File: src/rtl/dma_pkg.sv
`default_nettype none
// +-----------------------------------------------------------------------+
// | dma_pkg                                                               |
// | Shared states, transfer-mode and command-bit constants for the DMA.   |
// | Revision: 1.0                                                         |
// +-----------------------------------------------------------------------+
package dma_pkg;

  typedef enum logic [2:0] {
    SI = 3'd0,
    S0 = 3'd1,
    S1 = 3'd2,
    S2 = 3'd3,
    S3 = 3'd4,
    S4 = 3'd5
  } dma_state_t;

  localparam logic [1:0] DEMAND = 2'b00;
  localparam logic [1:0] SINGLE = 2'b01;
  localparam logic [1:0] BLOCK  = 2'b10;

  localparam int CMD_DISABLE   = 2;
  localparam int CMD_ROTATE    = 4;
  localparam int CMD_DREQ_LOW  = 6;
  localparam int CMD_DACK_HIGH = 7;

  // States in which the bus is owned and DACK is driven.
  function automatic logic is_xfer_state(input dma_state_t s);
    return (s == S1) || (s == S2) || (s == S3) || (s == S4);
  endfunction

endpackage
`default_nettype wire

File: src/rtl/dma_priority_timing_ctrl_if.sv
`default_nettype none
// +-----------------------------------------------------------------------+
// | dma_priority_timing_ctrl_if                                           |
// | Channel request/acknowledge and host hold handshake bundle.           |
// | Revision: 1.0                                                         |
// +-----------------------------------------------------------------------+
interface dma_priority_timing_ctrl_if #(
  parameter int NCH = 4
);
  logic [NCH-1:0] dreq;
  logic           hlda;
  logic           eop_n_in;
  logic           hrq;
  logic [NCH-1:0] dack;

  modport master (input dreq, hlda, eop_n_in, output hrq, dack);
  modport slave  (output dreq, hlda, eop_n_in, input hrq, dack);
endinterface
`default_nettype wire

File: src/rtl/dma_priority_encoder.sv
`default_nettype none
// +-----------------------------------------------------------------------+
// | dma_priority_encoder                                                  |
// | Picks one requesting channel, fixed (lowest index) or rotating order. |
// | Revision: 1.0                                                         |
// +-----------------------------------------------------------------------+
module dma_priority_encoder #(
  parameter int NCH = 4
) (
  input  logic [NCH-1:0]         i_eff,
  input  logic [$clog2(NCH)-1:0] i_pointer,
  input  logic                   i_rotate,
  output logic [$clog2(NCH)-1:0] o_winner,
  output logic                   o_valid
);
  localparam int CW = $clog2(NCH);

  logic [CW-1:0] w_base;

  assign w_base = i_rotate ? i_pointer : '0;

  // Scan from the farthest offset down so the nearest hit to the base wins;
  // the CW-bit sum wraps naturally because NCH is a power of two.
  always_comb begin
    o_winner = '0;
    o_valid  = 1'b0;
    for (int i = NCH - 1; i >= 0; i--) begin
      if (i_eff[w_base + CW'(i)]) begin
        o_valid  = 1'b1;
        o_winner = w_base + CW'(i);
      end
    end
  end
endmodule
`default_nettype wire

File: src/rtl/dma_priority_timing_ctrl.sv
`default_nettype none
// +-----------------------------------------------------------------------+
// | dma_priority_timing_ctrl                                              |
// | DMA channel arbitration plus SI/S0..S4 host handshake and timing.     |
// | Revision: 1.0                                                         |
// +-----------------------------------------------------------------------+
module dma_priority_timing_ctrl
  import dma_pkg::*;
#(
  parameter int NCH         = 4,
  parameter int WAIT_STATES = 0
) (
  input  logic                      clk,
  input  logic                      reset_n,
  dma_priority_timing_ctrl_if.master bus,
  input  logic [7:0]                command_reg,
  input  logic [NCH-1:0]            mask_reg,
  input  logic [NCH-1:0]            request_reg,
  input  logic [2*NCH-1:0]          mode_xfer,
  input  logic                      tc_in,
  output logic [$clog2(NCH)-1:0]    active_ch,
  output logic                      busy,
  output logic                      adv,
  output logic [NCH-1:0]            tc_out,
  output logic [NCH-1:0]            req_clr
);
  localparam int         CW       = $clog2(NCH);
  localparam logic [2:0] WAIT_CNT = 3'(WAIT_STATES);

  dma_state_t     r_state, w_next;
  logic [CW-1:0]  r_active, r_ptr, w_winner;
  logic [2:0]     r_wait;
  logic           w_valid, w_end, w_term, w_svc_done, w_adv;
  logic [NCH-1:0] w_sensed, w_eff, w_onehot, w_dack_act;
  logic [1:0]     w_mode;
  logic           w_unused_cmd;

  assign w_unused_cmd = ^{command_reg[5], command_reg[3], command_reg[1:0]};

  assign w_sensed = bus.dreq ^ {NCH{command_reg[CMD_DREQ_LOW]}};
  assign w_eff    = (w_sensed & ~mask_reg) | request_reg;
  assign w_onehot = {{(NCH-1){1'b0}}, 1'b1} << r_active;
  assign w_mode   = mode_xfer[{r_active, 1'b0} +: 2];
  assign w_end    = ~bus.eop_n_in | tc_in;

  dma_priority_encoder #(.NCH(NCH)) u_prio (
    .i_eff     (w_eff),
    .i_pointer (r_ptr),
    .i_rotate  (command_reg[CMD_ROTATE]),
    .o_winner  (w_winner),
    .o_valid   (w_valid)
  );

  always_ff @(posedge clk or negedge reset_n) begin
    if (!reset_n) begin
      r_state  <= SI;
      r_active <= '0;
      r_ptr    <= '0;
      r_wait   <= '0;
    end else begin
      r_state <= w_next;
      if (r_state == SI && w_next == S0)
        r_active <= w_winner;
      if (w_svc_done && command_reg[CMD_ROTATE])
        r_ptr <= r_active + 1'b1;
      r_wait <= (r_state == S3 && w_next == S3) ? r_wait + 3'd1 : 3'd0;
    end
  end

  // Loss of hlda in any owned state aborts without advancing or rotating.
  always_comb begin
    w_next     = r_state;
    w_adv      = 1'b0;
    w_term     = 1'b0;
    w_svc_done = 1'b0;
    unique case (r_state)
      SI: if (!command_reg[CMD_DISABLE] && w_valid) w_next = S0;
      S0: if (bus.hlda) w_next = S1;
      S1: w_next = bus.hlda ? S2 : SI;
      S2: w_next = bus.hlda ? S3 : SI;
      S3: begin
        if (!bus.hlda)              w_next = SI;
        else if (r_wait == WAIT_CNT) w_next = S4;
      end
      S4: begin
        w_next = SI;
        if (bus.hlda) begin
          w_adv      = 1'b1;
          w_svc_done = 1'b1;
          if (w_end) begin
            w_term = 1'b1;
          end else if (!mask_reg[r_active] &&
                       (w_mode == BLOCK || (w_mode == DEMAND && w_eff[r_active]))) begin
            w_next     = S1;
            w_svc_done = 1'b0;
          end
        end
      end
      default: w_next = SI;
    endcase
  end

  assign busy       = (r_state != SI);
  assign bus.hrq    = busy;
  assign w_dack_act = is_xfer_state(r_state) ? w_onehot : '0;
  assign bus.dack   = command_reg[CMD_DACK_HIGH] ? w_dack_act : ~w_dack_act;
  assign active_ch  = r_active;
  assign adv        = w_adv;
  assign tc_out     = w_term ? w_onehot : '0;
  assign req_clr    = w_term ? w_onehot : '0;
endmodule
`default_nettype wire

File: src/flat_wrapper.sv
// flat-port wrapper written by rule: the top's interface ports become plain ports
module dma_priority_timing_ctrl_flat import dma_pkg::*;
#(
  parameter int NCH         = 4,
  parameter int WAIT_STATES = 0
)
  (clk, reset_n, command_reg, mask_reg, request_reg, mode_xfer, tc_in, active_ch, busy, adv, tc_out, req_clr, bus_dreq, bus_hlda, bus_eop_n_in, bus_hrq, bus_dack);
  dma_priority_timing_ctrl_if #(.NCH(NCH)) bus_i ();
  input  logic clk;
  input  logic reset_n;
  input  logic [7:0] command_reg;
  input  logic [NCH-1:0] mask_reg;
  input  logic [NCH-1:0] request_reg;
  input  logic [2*NCH-1:0] mode_xfer;
  input  logic tc_in;
  output logic [$clog2(NCH)-1:0] active_ch;
  output logic busy;
  output logic adv;
  output logic [NCH-1:0] tc_out;
  output logic [NCH-1:0] req_clr;
  input wire logic [$bits(bus_i.dreq)-1:0] bus_dreq;
  input wire logic [$bits(bus_i.hlda)-1:0] bus_hlda;
  input wire logic [$bits(bus_i.eop_n_in)-1:0] bus_eop_n_in;
  output wire logic [$bits(bus_i.hrq)-1:0] bus_hrq;
  output wire logic [$bits(bus_i.dack)-1:0] bus_dack;
  assign bus_i.dreq = bus_dreq;
  assign bus_i.hlda = bus_hlda;
  assign bus_i.eop_n_in = bus_eop_n_in;
  assign bus_hrq = bus_i.hrq;
  assign bus_dack = bus_i.dack;
  dma_priority_timing_ctrl #(.NCH(NCH), .WAIT_STATES(WAIT_STATES)) u_core (.clk(clk), .reset_n(reset_n), .bus(bus_i), .command_reg(command_reg), .mask_reg(mask_reg), .request_reg(request_reg), .mode_xfer(mode_xfer), .tc_in(tc_in), .active_ch(active_ch), .busy(busy), .adv(adv), .tc_out(tc_out), .req_clr(req_clr));
endmodule
File: config.mk
export PLATFORM = ihp-sg13g2
export DESIGN_NAME = dma_priority_timing_ctrl_flat
export DESIGN_NICKNAME = d
export VERILOG_FILES = /design/src/rtl/dma_pkg.sv /design/src/rtl/dma_priority_timing_ctrl_if.sv /design/src/rtl/dma_priority_encoder.sv /design/src/rtl/dma_priority_timing_ctrl.sv /design/src/flat_wrapper.sv
export SDC_FILE = /design/constraint.sdc
export NUM_CORES = 1
export LEC_CHECK = 0
export ABC_AREA = 1
export BUFFER_PORTS_ARGS = -buffer_cell sg13g2_buf_2
export CAP_MARGIN = 30
export CORE_AREA = 18 18 81 84
export CTS_CLUSTER_SIZE = 6
export DETAILED_ROUTE_END_ITERATION = 8
export DIE_AREA = 0 0 99 102
export MAX_ROUTING_LAYER = Metal4
export PLACE_DENSITY = 0.79
export SETUP_SLACK_MARGIN = 0.15
export SYNTH_ARGS = -nofsm -noshare
export SYNTH_HDL_FRONTEND = slang
export SYNTH_HIERARCHICAL = 1
export SYNTH_SLANG_ARGS = --single-unit
File: constraint.sdc
create_clock -name clk -period 1.4 [get_ports clk]
set_input_delay 0.21 -clock clk [delete_from_list [all_inputs] [get_ports clk]]
set_output_delay 0.21 -clock clk [all_outputs]
set_load 0.02 [all_outputs]
==> results of run 1 <==
-- repair_timing --
action,CTS,global route
hold buffers,0,0
resized for setup,16,17
pin swaps,11,14
setup buffers,8,11
setup endpoints to repair,13,16
cloned,0,0
-- cells by family after synthesis --
kind of cell	share of synthesized area (%)
AND/OR/NAND/NOR	53.8
buffers and inverters	8.77
AO/OA/AOI/OAI	5.43
flip-flops	25.7
XOR/XNOR	5.34
multiplexers	0.953
-- flip-flops by register name, indices dropped and copies added, names as in the netlist --
| register | count |
|---|---|
| u_core/r_state | 3 |
| u_core/r_wait | 3 |
| u_core/active_ch | 2 |
| u_core/r_ptr | 2 |
-- per-stage QoR --
step	setup slack, ns	cell area [sq um]
after floorplan	0.142	1910
after global placement	-0.0520	2390
after detailed placement	-0.101	2390
after CTS	0.120	2550
after global routing	-0.0136	2740
final	0.0663	2740
-- routing by layer --
metal   up-vias  GRT usage (%)
Metal5        -              -
Metal2      573           17.4
Metal1      673              -
Metal3       37           9.10
Metal4        0              0
-- how the worst min path moves through the flow --
| stage | slack (ns) | cells past startpoint | from | endpoint |
|---|---|---|---|---|
| after global routing | 0.21 | 1 | reset_n | u_core/r_wait[2]$_DFF_PN0_ |
| after global placement | 0.26 | 1 | u_core/r_wait[0]$_DFF_PN0_ | u_core/r_wait[0]$_DFF_PN0_ |
| after detailed placement | 0.26 | 1 | u_core/r_wait[0]$_DFF_PN0_ | u_core/r_wait[0]$_DFF_PN0_ |
| after floorplan | 0.25 | 1 | u_core/r_wait[0]$_DFF_PN0_ | u_core/r_wait[0]$_DFF_PN0_ |
| final | 0.23 | 1 | reset_n | u_core/r_wait[2]$_DFF_PN0_ |
| after CTS | 0.23 | 1 | reset_n | u_core/r_wait[2]$_DFF_PN0_ |
-- worst register-to-register path: cells and delay by family, from the launching register on --
family | cells | stage delay, ns
flops | 1 | 0.24
compound gates | 1 | 0.05
simple gates | 7 | 0.48
buf+inv | 5 | 0.35
-- cells in the mapped netlist, types with 4 or more instances --
library cell,count,area share [%]
nor2_1,26,9.9
nand2_1,21,8.0
nand2_2,21,12
inv_1,16,4.6
nand3_1,14,6.7
dfrbpq_1,10,26
o21ai_1,8,3.8
nor2_2,6,3.4
nor3_2,6,5.1
buf_1,5,1.9
xor2_1,5,3.8
or2_1,4,1.9
-- power breakdown --
group	total, mW	internal (mW)	switching [mW]
clock network	0.100	0.0426	0.0577
registers	0.577	0.505	0.0714
logic	0.802	0.353	0.449
-- area by class of cell --
class	count	share of cell area, %
clock buffer	3	0.994
sequential	10	18.2
inverter	21	4.97
timing repair buffer	79	27.8
multi-input combinational	129	48.0
==> impl_metrics.toml, run 1 <==
[global_route]
grt_antenna_before_repair = 0
grt_pass1_vias = 1227
grt_use_total_pct = 8.87
overflow = 0
grt_pass1_wl_mm = 7.32
grt_max_degree = 9

[finish]
mostFrequentLayoutCell = "buf_2"
finish.utilization_pct = 68.3
stdcell_count = 242
fin_nets = 277
syn_to_final_growth_pct = 43.9
mostFrequentLayoutCells = "buf_2, buf_1, nand2_2"
drive_above_1_share_pct = 48.8
regArea_sq_um = 497
antennaDiodeCount = 0
final.fill_count = 208
multi_input_area_sq_um = 1320

[sta]
setup_tns_ns = 0
holdWs_ns = 0.225
relSlewSlack_pct = 90.6
clock.fmax_ghz = 0.750
timing.final.crit_share_pct = 95.3
finalClockSkew_ns = 0.00530
rsz0062_at_grt = "true"
drv_slew = 0
hold_violations = 0
tightest_slew_ns = 0.236
fin_crit_ns = 1.33
setup_viol = 0
drv_fanout = 0

[worst_setup_path]
critPathMaxStageDelay_ns = 0.13
r2r_cells = 13
r2r_end = "u_core/active_ch[0]$_DFFE_PN0P_"
crit_start = "command_reg[6]"
r2r_start = "u_core/r_ptr[0]$_DFFE_PN0P_"
crit_path_end = "u_core/active_ch[0]$_DFFE_PN0P_"
path_common_cell = "nand2_2"
critPathMaxFanout = 7
path_delay_family = "simple AND/OR/NAND/NOR gates"
cp_slowest_cell = "or2_1"
cp-end-kind = "flip-flop"
cp_cell_sequence = "buf_16, xnor2_1, nor2_2, or2_1, inv_2, nand2_2, nand2_2, nand2_2, buf_1, buf_2, buf_2, buf_1, buf_2, nand2_2, nand2_2, nand2_2, nand2_2, o21ai_1"
worst-r2r-setup-slack_ns = 0.16
crit_cells = 18
criticalPathCategory = "input pin to flip-flop"
crit_path_start_kind = "input pin"
critPathBufInv = 7
crit_arrival_ns = 1.36
cp.required_ns = 1.43

[floorplan]
rows = 17
initial_core_util_pct = 47.5
die-area_sq_um = 10100
die_h_um = 102
num_tap_cells = 0
ioPinCount = 50
die_w_um = 99
core_sq_um = 4010

[min_path]
hp-class = "input pin to async pin"

[clocking]
root_buffer = "buf_2"
numCtsBuffers = 3
insertion_delay_ns = 0.16
clock_sinks = 10
cts_max_level = 1
cts.path.max_buffers = 2
path_clk_slew_ns = 0.06
cts_tree = "done"

[synthesis]
synth_fp_nets = 198
avgSynthCellArea_sq_um = 11.5
synth_cell_types = 24
synthCells = 165
synth_ff_type = "dfrbpq_1"
synth-seq-cells = 10
synth_warnings = 5
ys_seq_area_share_pct = 25.7
syn-cell-area_sq_um = 1900

[flow_run]
drv_cap = 0

[route]
wl_metal3_mm = 1.83
ant_nets = 0
via_per_inst = 5.30
routed_wl_mm = 4.97
drt-metal2-wl_mm = 2.89
wire_per_inst_um = 20.5
initialDrtViolationCount = 114
vias = 1283
detail_route.first_pass.iterations = 4
drc_errors = 0
highest_layer = "Metal4"
wl_metal4_um = 253

[pwr]
finalPower_mw = 1.48
p_per_area_nw_per_um2 = 540
leakage_nw = 99.3
vdd_ir_drop_max_mv = 14.4

[outcome]
status = "finished, final reports clean"

[place]
dp_cells = 220
port_buffers = 45
place.gp.congestion = 0.671
hpwl_mm = 3.58
(Power assumes the default switching activity.)
==> run 2: changes to the inputs <==
--- a/config.mk
+++ b/config.mk
@@ -10,5 +10,5 @@
 export CAP_MARGIN = 30
 export CORE_AREA = 18 18 81 84
-export CTS_CLUSTER_SIZE = 6
+export CTS_CLUSTER_SIZE = 5
 export DETAILED_ROUTE_END_ITERATION = 8
 export DIE_AREA = 0 0 99 102
==> constraint.sdc (replaced) <==
create_clock -name clk -period 1.4 [get_ports clk]
set_input_delay 0.28 -clock clk [delete_from_list [all_inputs] [get_ports clk]]
set_output_delay 0.28 -clock clk [all_outputs]
set_load 0.02 [all_outputs]
==> run 2 against run 1 <==
  * The run now ends with setup timing unresolved
  * Critical endpoint is now u_core/r_wait[1]$_DFF_PN0_
  * Sequential share of layout area fell by 1.2 points
  * Non-clock buffer count rose by 17
  * Clock skew fell by 0.0018 ns
  * Combinational power rose by 14%
  * Utilization rose by 4.8 points
  * Power rose by 7.1%
  * Sequential power barely moved
  * Critical path depth fell by 3
  * Flip-flop and latch count did not move
  * First-iteration DRC count fell by 20%
  * Global-route usage rose by 0.24 points
  * Via count rose by 5.4%
==> impl_metrics.toml, run 2 (synthesized netlist as in run 1, its figures left out) <==
[sta]
hold_violations = 0
setup_tns_ns = -0.0190
relSlewSlack_pct = 91.1
drv_fanout = 0
rsz0062_at_grt = "true"
finalClockSkew_ns = 0.00352
tightest_slew_ns = 0.223
final.setup.worst_slack_ns = -0.0190
fin_crit_ns = 1.42
drv_slew = 0
holdWs_ns = 0.275
timing.final.crit_share_pct = 101
clock.fmax_ghz = 0.705
setup_viol = 1

[route]
wire_per_inst_um = 20.5
initialDrtViolationCount = 91
drc_errors = 0
routed_wl_mm = 5.31
vias = 1352
ant_nets = 0
detail_route.first_pass.iterations = 4
via_per_inst = 5.22

[global_route]
grt_use_total_pct = 9.11
grt_pass1_vias = 1237
overflow = 0
grt_max_degree = 9
grt_antenna_before_repair = 0
grt_pass1_wl_mm = 7.53

[clocking]
cts_tree = "done"
hold_buffers = 0
cts.path.max_buffers = 2
insertion_delay_ns = 0.15
numCtsBuffers = 3
path_clk_slew_ns = 0.05
cts_max_level = 1
root_buffer = "buf_2"
clock_sinks = 10

[finish]
multi_input_area_sq_um = 1330
antennaDiodeCount = 0
mostFrequentLayoutCells = "buf_2, buf_1, nand2_2"
regArea_sq_um = 497
mostFrequentLayoutCell = "buf_2"
reg_top3 = "u_core/r_state: 3 flops, u_core/r_wait: 3 flops"
drive_above_1_share_pct = 49.4
syn_to_final_growth_pct = 54.1
finish.utilization_pct = 73.1
fin_nets = 294
final.fill_count = 203

[min_path]
hp-class = "flip-flop to flip-flop"
hold_start = "u_core/r_wait[0]$_DFF_PN0_"
hold_end = "u_core/r_wait[0]$_DFF_PN0_"
min_path_cells = 1

[worst_setup_path]
crit_arrival_ns = 1.45
critPathMaxFanout = 3
cp-end-kind = "flip-flop"
path_delay_family = "buffers and inverters"
cp_slowest_cell = "dfrbpq_2"
cp_cell_sequence = "inv_2, nor2_2, buf_1, buf_2, buf_2, buf_2, buf_1, buf_2, buf_1, buf_1, buf_1, nand3_1, nand3_1, nand2b_2, nor3_2"
critPathMaxStageDelay_ns = 0.20
criticalPathCategory = "flip-flop to flip-flop"
r2r_end = "u_core/r_wait[1]$_DFF_PN0_"
critPathBufInv = 10
path_common_cell = "buf_1"
r2r_cells = 15
crit_path_start_kind = "flip-flop"
worst-r2r-setup-slack_ns = -0.02
cp.required_ns = 1.43
r2r_start = "u_core/r_state[0]$_DFF_PN0_"

[pwr]
finalPower_mw = 1.58
vdd_ir_drop_max_mv = 6.09
leakage_nw = 89.6
p_per_area_nw_per_um2 = 541

[flow_run]
drv_cap = 0

[floorplan]
die_w_um = 99
rows = 17
die_h_um = 102
core_sq_um = 4010
num_tap_cells = 0
ioPinCount = 50
die-area_sq_um = 10100
initial_core_util_pct = 47.5

[place]
hpwl_mm = 3.51
port_buffers = 45
place.gp.congestion = 0.663
dp_slack_ns = -0.161

[outcome]
violations = "setup timing"
status = "complete, but fails checks"
[run 2: cell type report]
cell class	instances	share of cell area [%]
Multi-Input combinational cell	129	45.5
Timing Repair Buffer	96	32.0
Sequential cell	10	17.0
Inverter	21	4.64
Clock buffer	3	0.928
[run 2: routing by layer]
| metal | routed length [um] | GRT usage (%) | up-vias |
|---|---|---|---|
| Metal4 | 468 | 0.235 | 0 |
| Metal1 | - | - | 706 |
| Metal3 | 1890 | 8.66 | 52 |
| Metal2 | 2950 | 18.6 | 594 |
| Metal5 | 0 | - | - |
[run 2: worst max path at each step]
stage | to | slack (ns) | cells past startpoint | from
2_1_floorplan | u_core/r_wait[1]$_DFF_PN0_ | 0.08 | 15 | bus_dreq[3]
3_3_place_gp | u_core/r_wait[1]$_DFF_PN0_ | -0.12 | 15 | command_reg[6]
3_5_place_dp | u_core/r_wait[2]$_DFF_PN0_ | -0.16 | 14 | command_reg[6]
4_1_cts | u_core/r_wait[2]$_DFF_PN0_ | 0.09 | 15 | command_reg[6]
5_1_grt | u_core/r_wait[1]$_DFF_PN0_ | -0.12 | 15 | u_core/r_state[0]$_DFF_PN0_
6_report | u_core/r_wait[1]$_DFF_PN0_ | -0.02 | 15 | u_core/r_state[0]$_DFF_PN0_
[run 2: report_power, final]
part	switching [mW]	internal [mW]
registers	0.0716	0.506
logic	0.493	0.421
clock network	0.0506	0.0424
total	0.615	0.970
[run 2: repair_timing]
item                                    4_1_cts  5_1_grt
resized for setup                             9       33
endpoints found under the setup margin       13       21
pin swaps                                    11       23
hold endpoints to repair                      0        0
setup buffers                                23       10
[run 2: per-stage QoR]
stage / cell area (sq um) / cells
final: 2930 / 259
after global routing: 2930 / 259
after CTS: 2670 / 249
after detailed placement: 2430 / 223
after global placement: 2430 / 223
after floorplan: 1930 / 165
==> run 3: changes to the inputs <==
PLACE_DENSITY = 0.82   (was 0.79)
==> run 3 against run 2 <==
  * The run now ends clean
  * Hold slack better by 0.013 ns
  * Non-clock buffer count down 15
  * First-iteration DRC count down 26%
  * Maximum frequency up 3.9%
  * Setup slack better by 0.053 ns
  * Die area unchanged
  * Final area down 5.1%
  * Highest routed layer unchanged
==> impl_metrics.toml, run 3 (synthesized netlist as in run 1, its figures left out) <==
[finish]
antennaDiodeCount = 0
regArea_sq_um = 499
finish.utilization_pct = 69.4
mostFrequentLayoutCells = "buf_2, buf_1, nand2_2"
mostFrequentLayoutCell = "buf_2"
multi_input_area_sq_um = 1310
fin_nets = 279
fin_area_sq_um = 2780
reg_top3 = "u_core/r_state: 3 flops, u_core/r_wait: 3 flops"
drive_above_1_share_pct = 47.1
stdcell_count = 244
final.fill_count = 208
syn_to_final_growth_pct = 46.2

[floorplan]
die-area_sq_um = 10100
die_w_um = 99
num_tap_cells = 0
core_sq_um = 4010
die_h_um = 102
initial_core_util_pct = 47.5
rows = 17
ioPinCount = 50

[route]
drc_errors = 0
routed_wl_mm = 4.72
detail_route.first_pass.iterations = 4
initialDrtViolationCount = 67
via_per_inst = 5.14
vias = 1253
wire_per_inst_um = 19.3
ant_nets = 0

[min_path]
min_path_cells = 1
hp-class = "flip-flop to flip-flop"

[worst_setup_path]
critPathMaxFanout = 7
cp.required_ns = 1.43
cp_cell_sequence = "buf_16, nor2_1, nor2_2, or2_1, buf_1, nand2_1, nand2_2, nor2_1, nand2b_1, inv_1, nor3_2, nor2_2, nand3_1, nand2b_2, nor3_2"
r2r_end = "u_core/r_wait[1]$_DFF_PN0_"
critPathMaxStageDelay_ns = 0.15
r2r_cells = 11
crit_cells = 15
crit_start = "command_reg[6]"
crit_path_end = "u_core/r_wait[1]$_DFF_PN0_"
path_delay_family = "simple AND/OR/NAND/NOR gates"
cp_slowest_cell = "nand2b_2"
r2r_start = "u_core/r_ptr[0]$_DFFE_PN0P_"
critPathBufInv = 3
crit_arrival_ns = 1.40
worst-r2r-setup-slack_ns = 0.09
criticalPathCategory = "input pin to flip-flop"
crit_path_start_kind = "input pin"
cp-end-kind = "flip-flop"

[sta]
tightest_slew_ns = 0.235
fin_crit_ns = 1.37
rsz0062_at_grt = "true"
clock.fmax_ghz = 0.732
drv_slew = 0
holdWs_ns = 0.287
timing.final.crit_share_pct = 97.6
final.setup.worst_slack_ns = 0.0338
hold_violations = 0
relSlewSlack_pct = 90.6
finalClockSkew_ns = 0.00795
setup_viol = 0
drv_fanout = 0
setup_tns_ns = 0

[place]
dp_slack_ns = -0.136
dp_cells = 222
hpwl_mm = 3.45
place.gp.congestion = 0.727
place_area_sq_um = 2420
port_buffers = 45

[clocking]
cts.path.max_buffers = 2
path_clk_slew_ns = 0.05
cts_max_level = 1
clock_sinks = 10
root_buffer = "buf_2"
insertion_delay_ns = 0.16
numCtsBuffers = 3
hold_buffers = 0
cts_tree = "done"

[outcome]
status = "finished, final reports clean"

[global_route]
grt_pass1_vias = 1193
overflow = 0
grt_max_degree = 8
grt_pass1_wl_mm = 7.10
grt_use_total_pct = 8.67
grt_antenna_before_repair = 0

[pwr]
vdd_ir_drop_max_mv = 4.73
finalPower_mw = 1.45
p_per_area_nw_per_um2 = 522
leakage_nw = 96.4

[flow_run]
drv_cap = 0
==> run 3: cell types whose count changed in the layout (fill, tap and decap cells not counted), sizes merged <==
cell,delta
buf,-15
==> run 3: what timing repair did <==
item                                    in CTS  in global routing
endpoints found under the setup margin      13                 17
pin swaps                                   11                  9
gates resized for setup                     12                 18
setup buffers                               13                  6
cloned                                       0                  0
hold endpoints to repair                     0                  0
==> run 3: worst min path at each step <==
stage                                from                         end
2_1_floorplan  u_core/r_wait[0]$_DFF_PN0_  u_core/r_wait[0]$_DFF_PN0_
3_3_place_gp   u_core/r_wait[0]$_DFF_PN0_  u_core/r_wait[0]$_DFF_PN0_
3_5_place_dp   u_core/r_wait[0]$_DFF_PN0_  u_core/r_wait[0]$_DFF_PN0_
4_1_cts        u_core/r_wait[0]$_DFF_PN0_  u_core/r_wait[0]$_DFF_PN0_
5_1_grt        u_core/r_wait[0]$_DFF_PN0_  u_core/r_wait[0]$_DFF_PN0_
6_report       u_core/r_wait[0]$_DFF_PN0_  u_core/r_wait[0]$_DFF_PN0_
==> run 3: power breakdown <==
group	internal, mW	switching, mW
Clock	0.0426	0.0568
Sequential	0.508	0.0736
Combinational	0.343	0.429
==> run 3: layout make-up <==
type                            instances  area share (%)
Multi-Input combinational cell        129            47.1
Sequential cell                        10            17.9
Timing Repair Buffer                   81            29.1
Clock buffer                            3           0.978
Inverter                               21            4.82
==> run 3: metal layers <==
layer | wire, um | up-vias | global-route usage [%]
Metal1 | - | 679 | -
Metal2 | 2710 | 540 | 16.5
Metal3 | 1840 | 34 | 9.36
Metal4 | 167 | 0 | 0
Metal5 | 0 | - | -
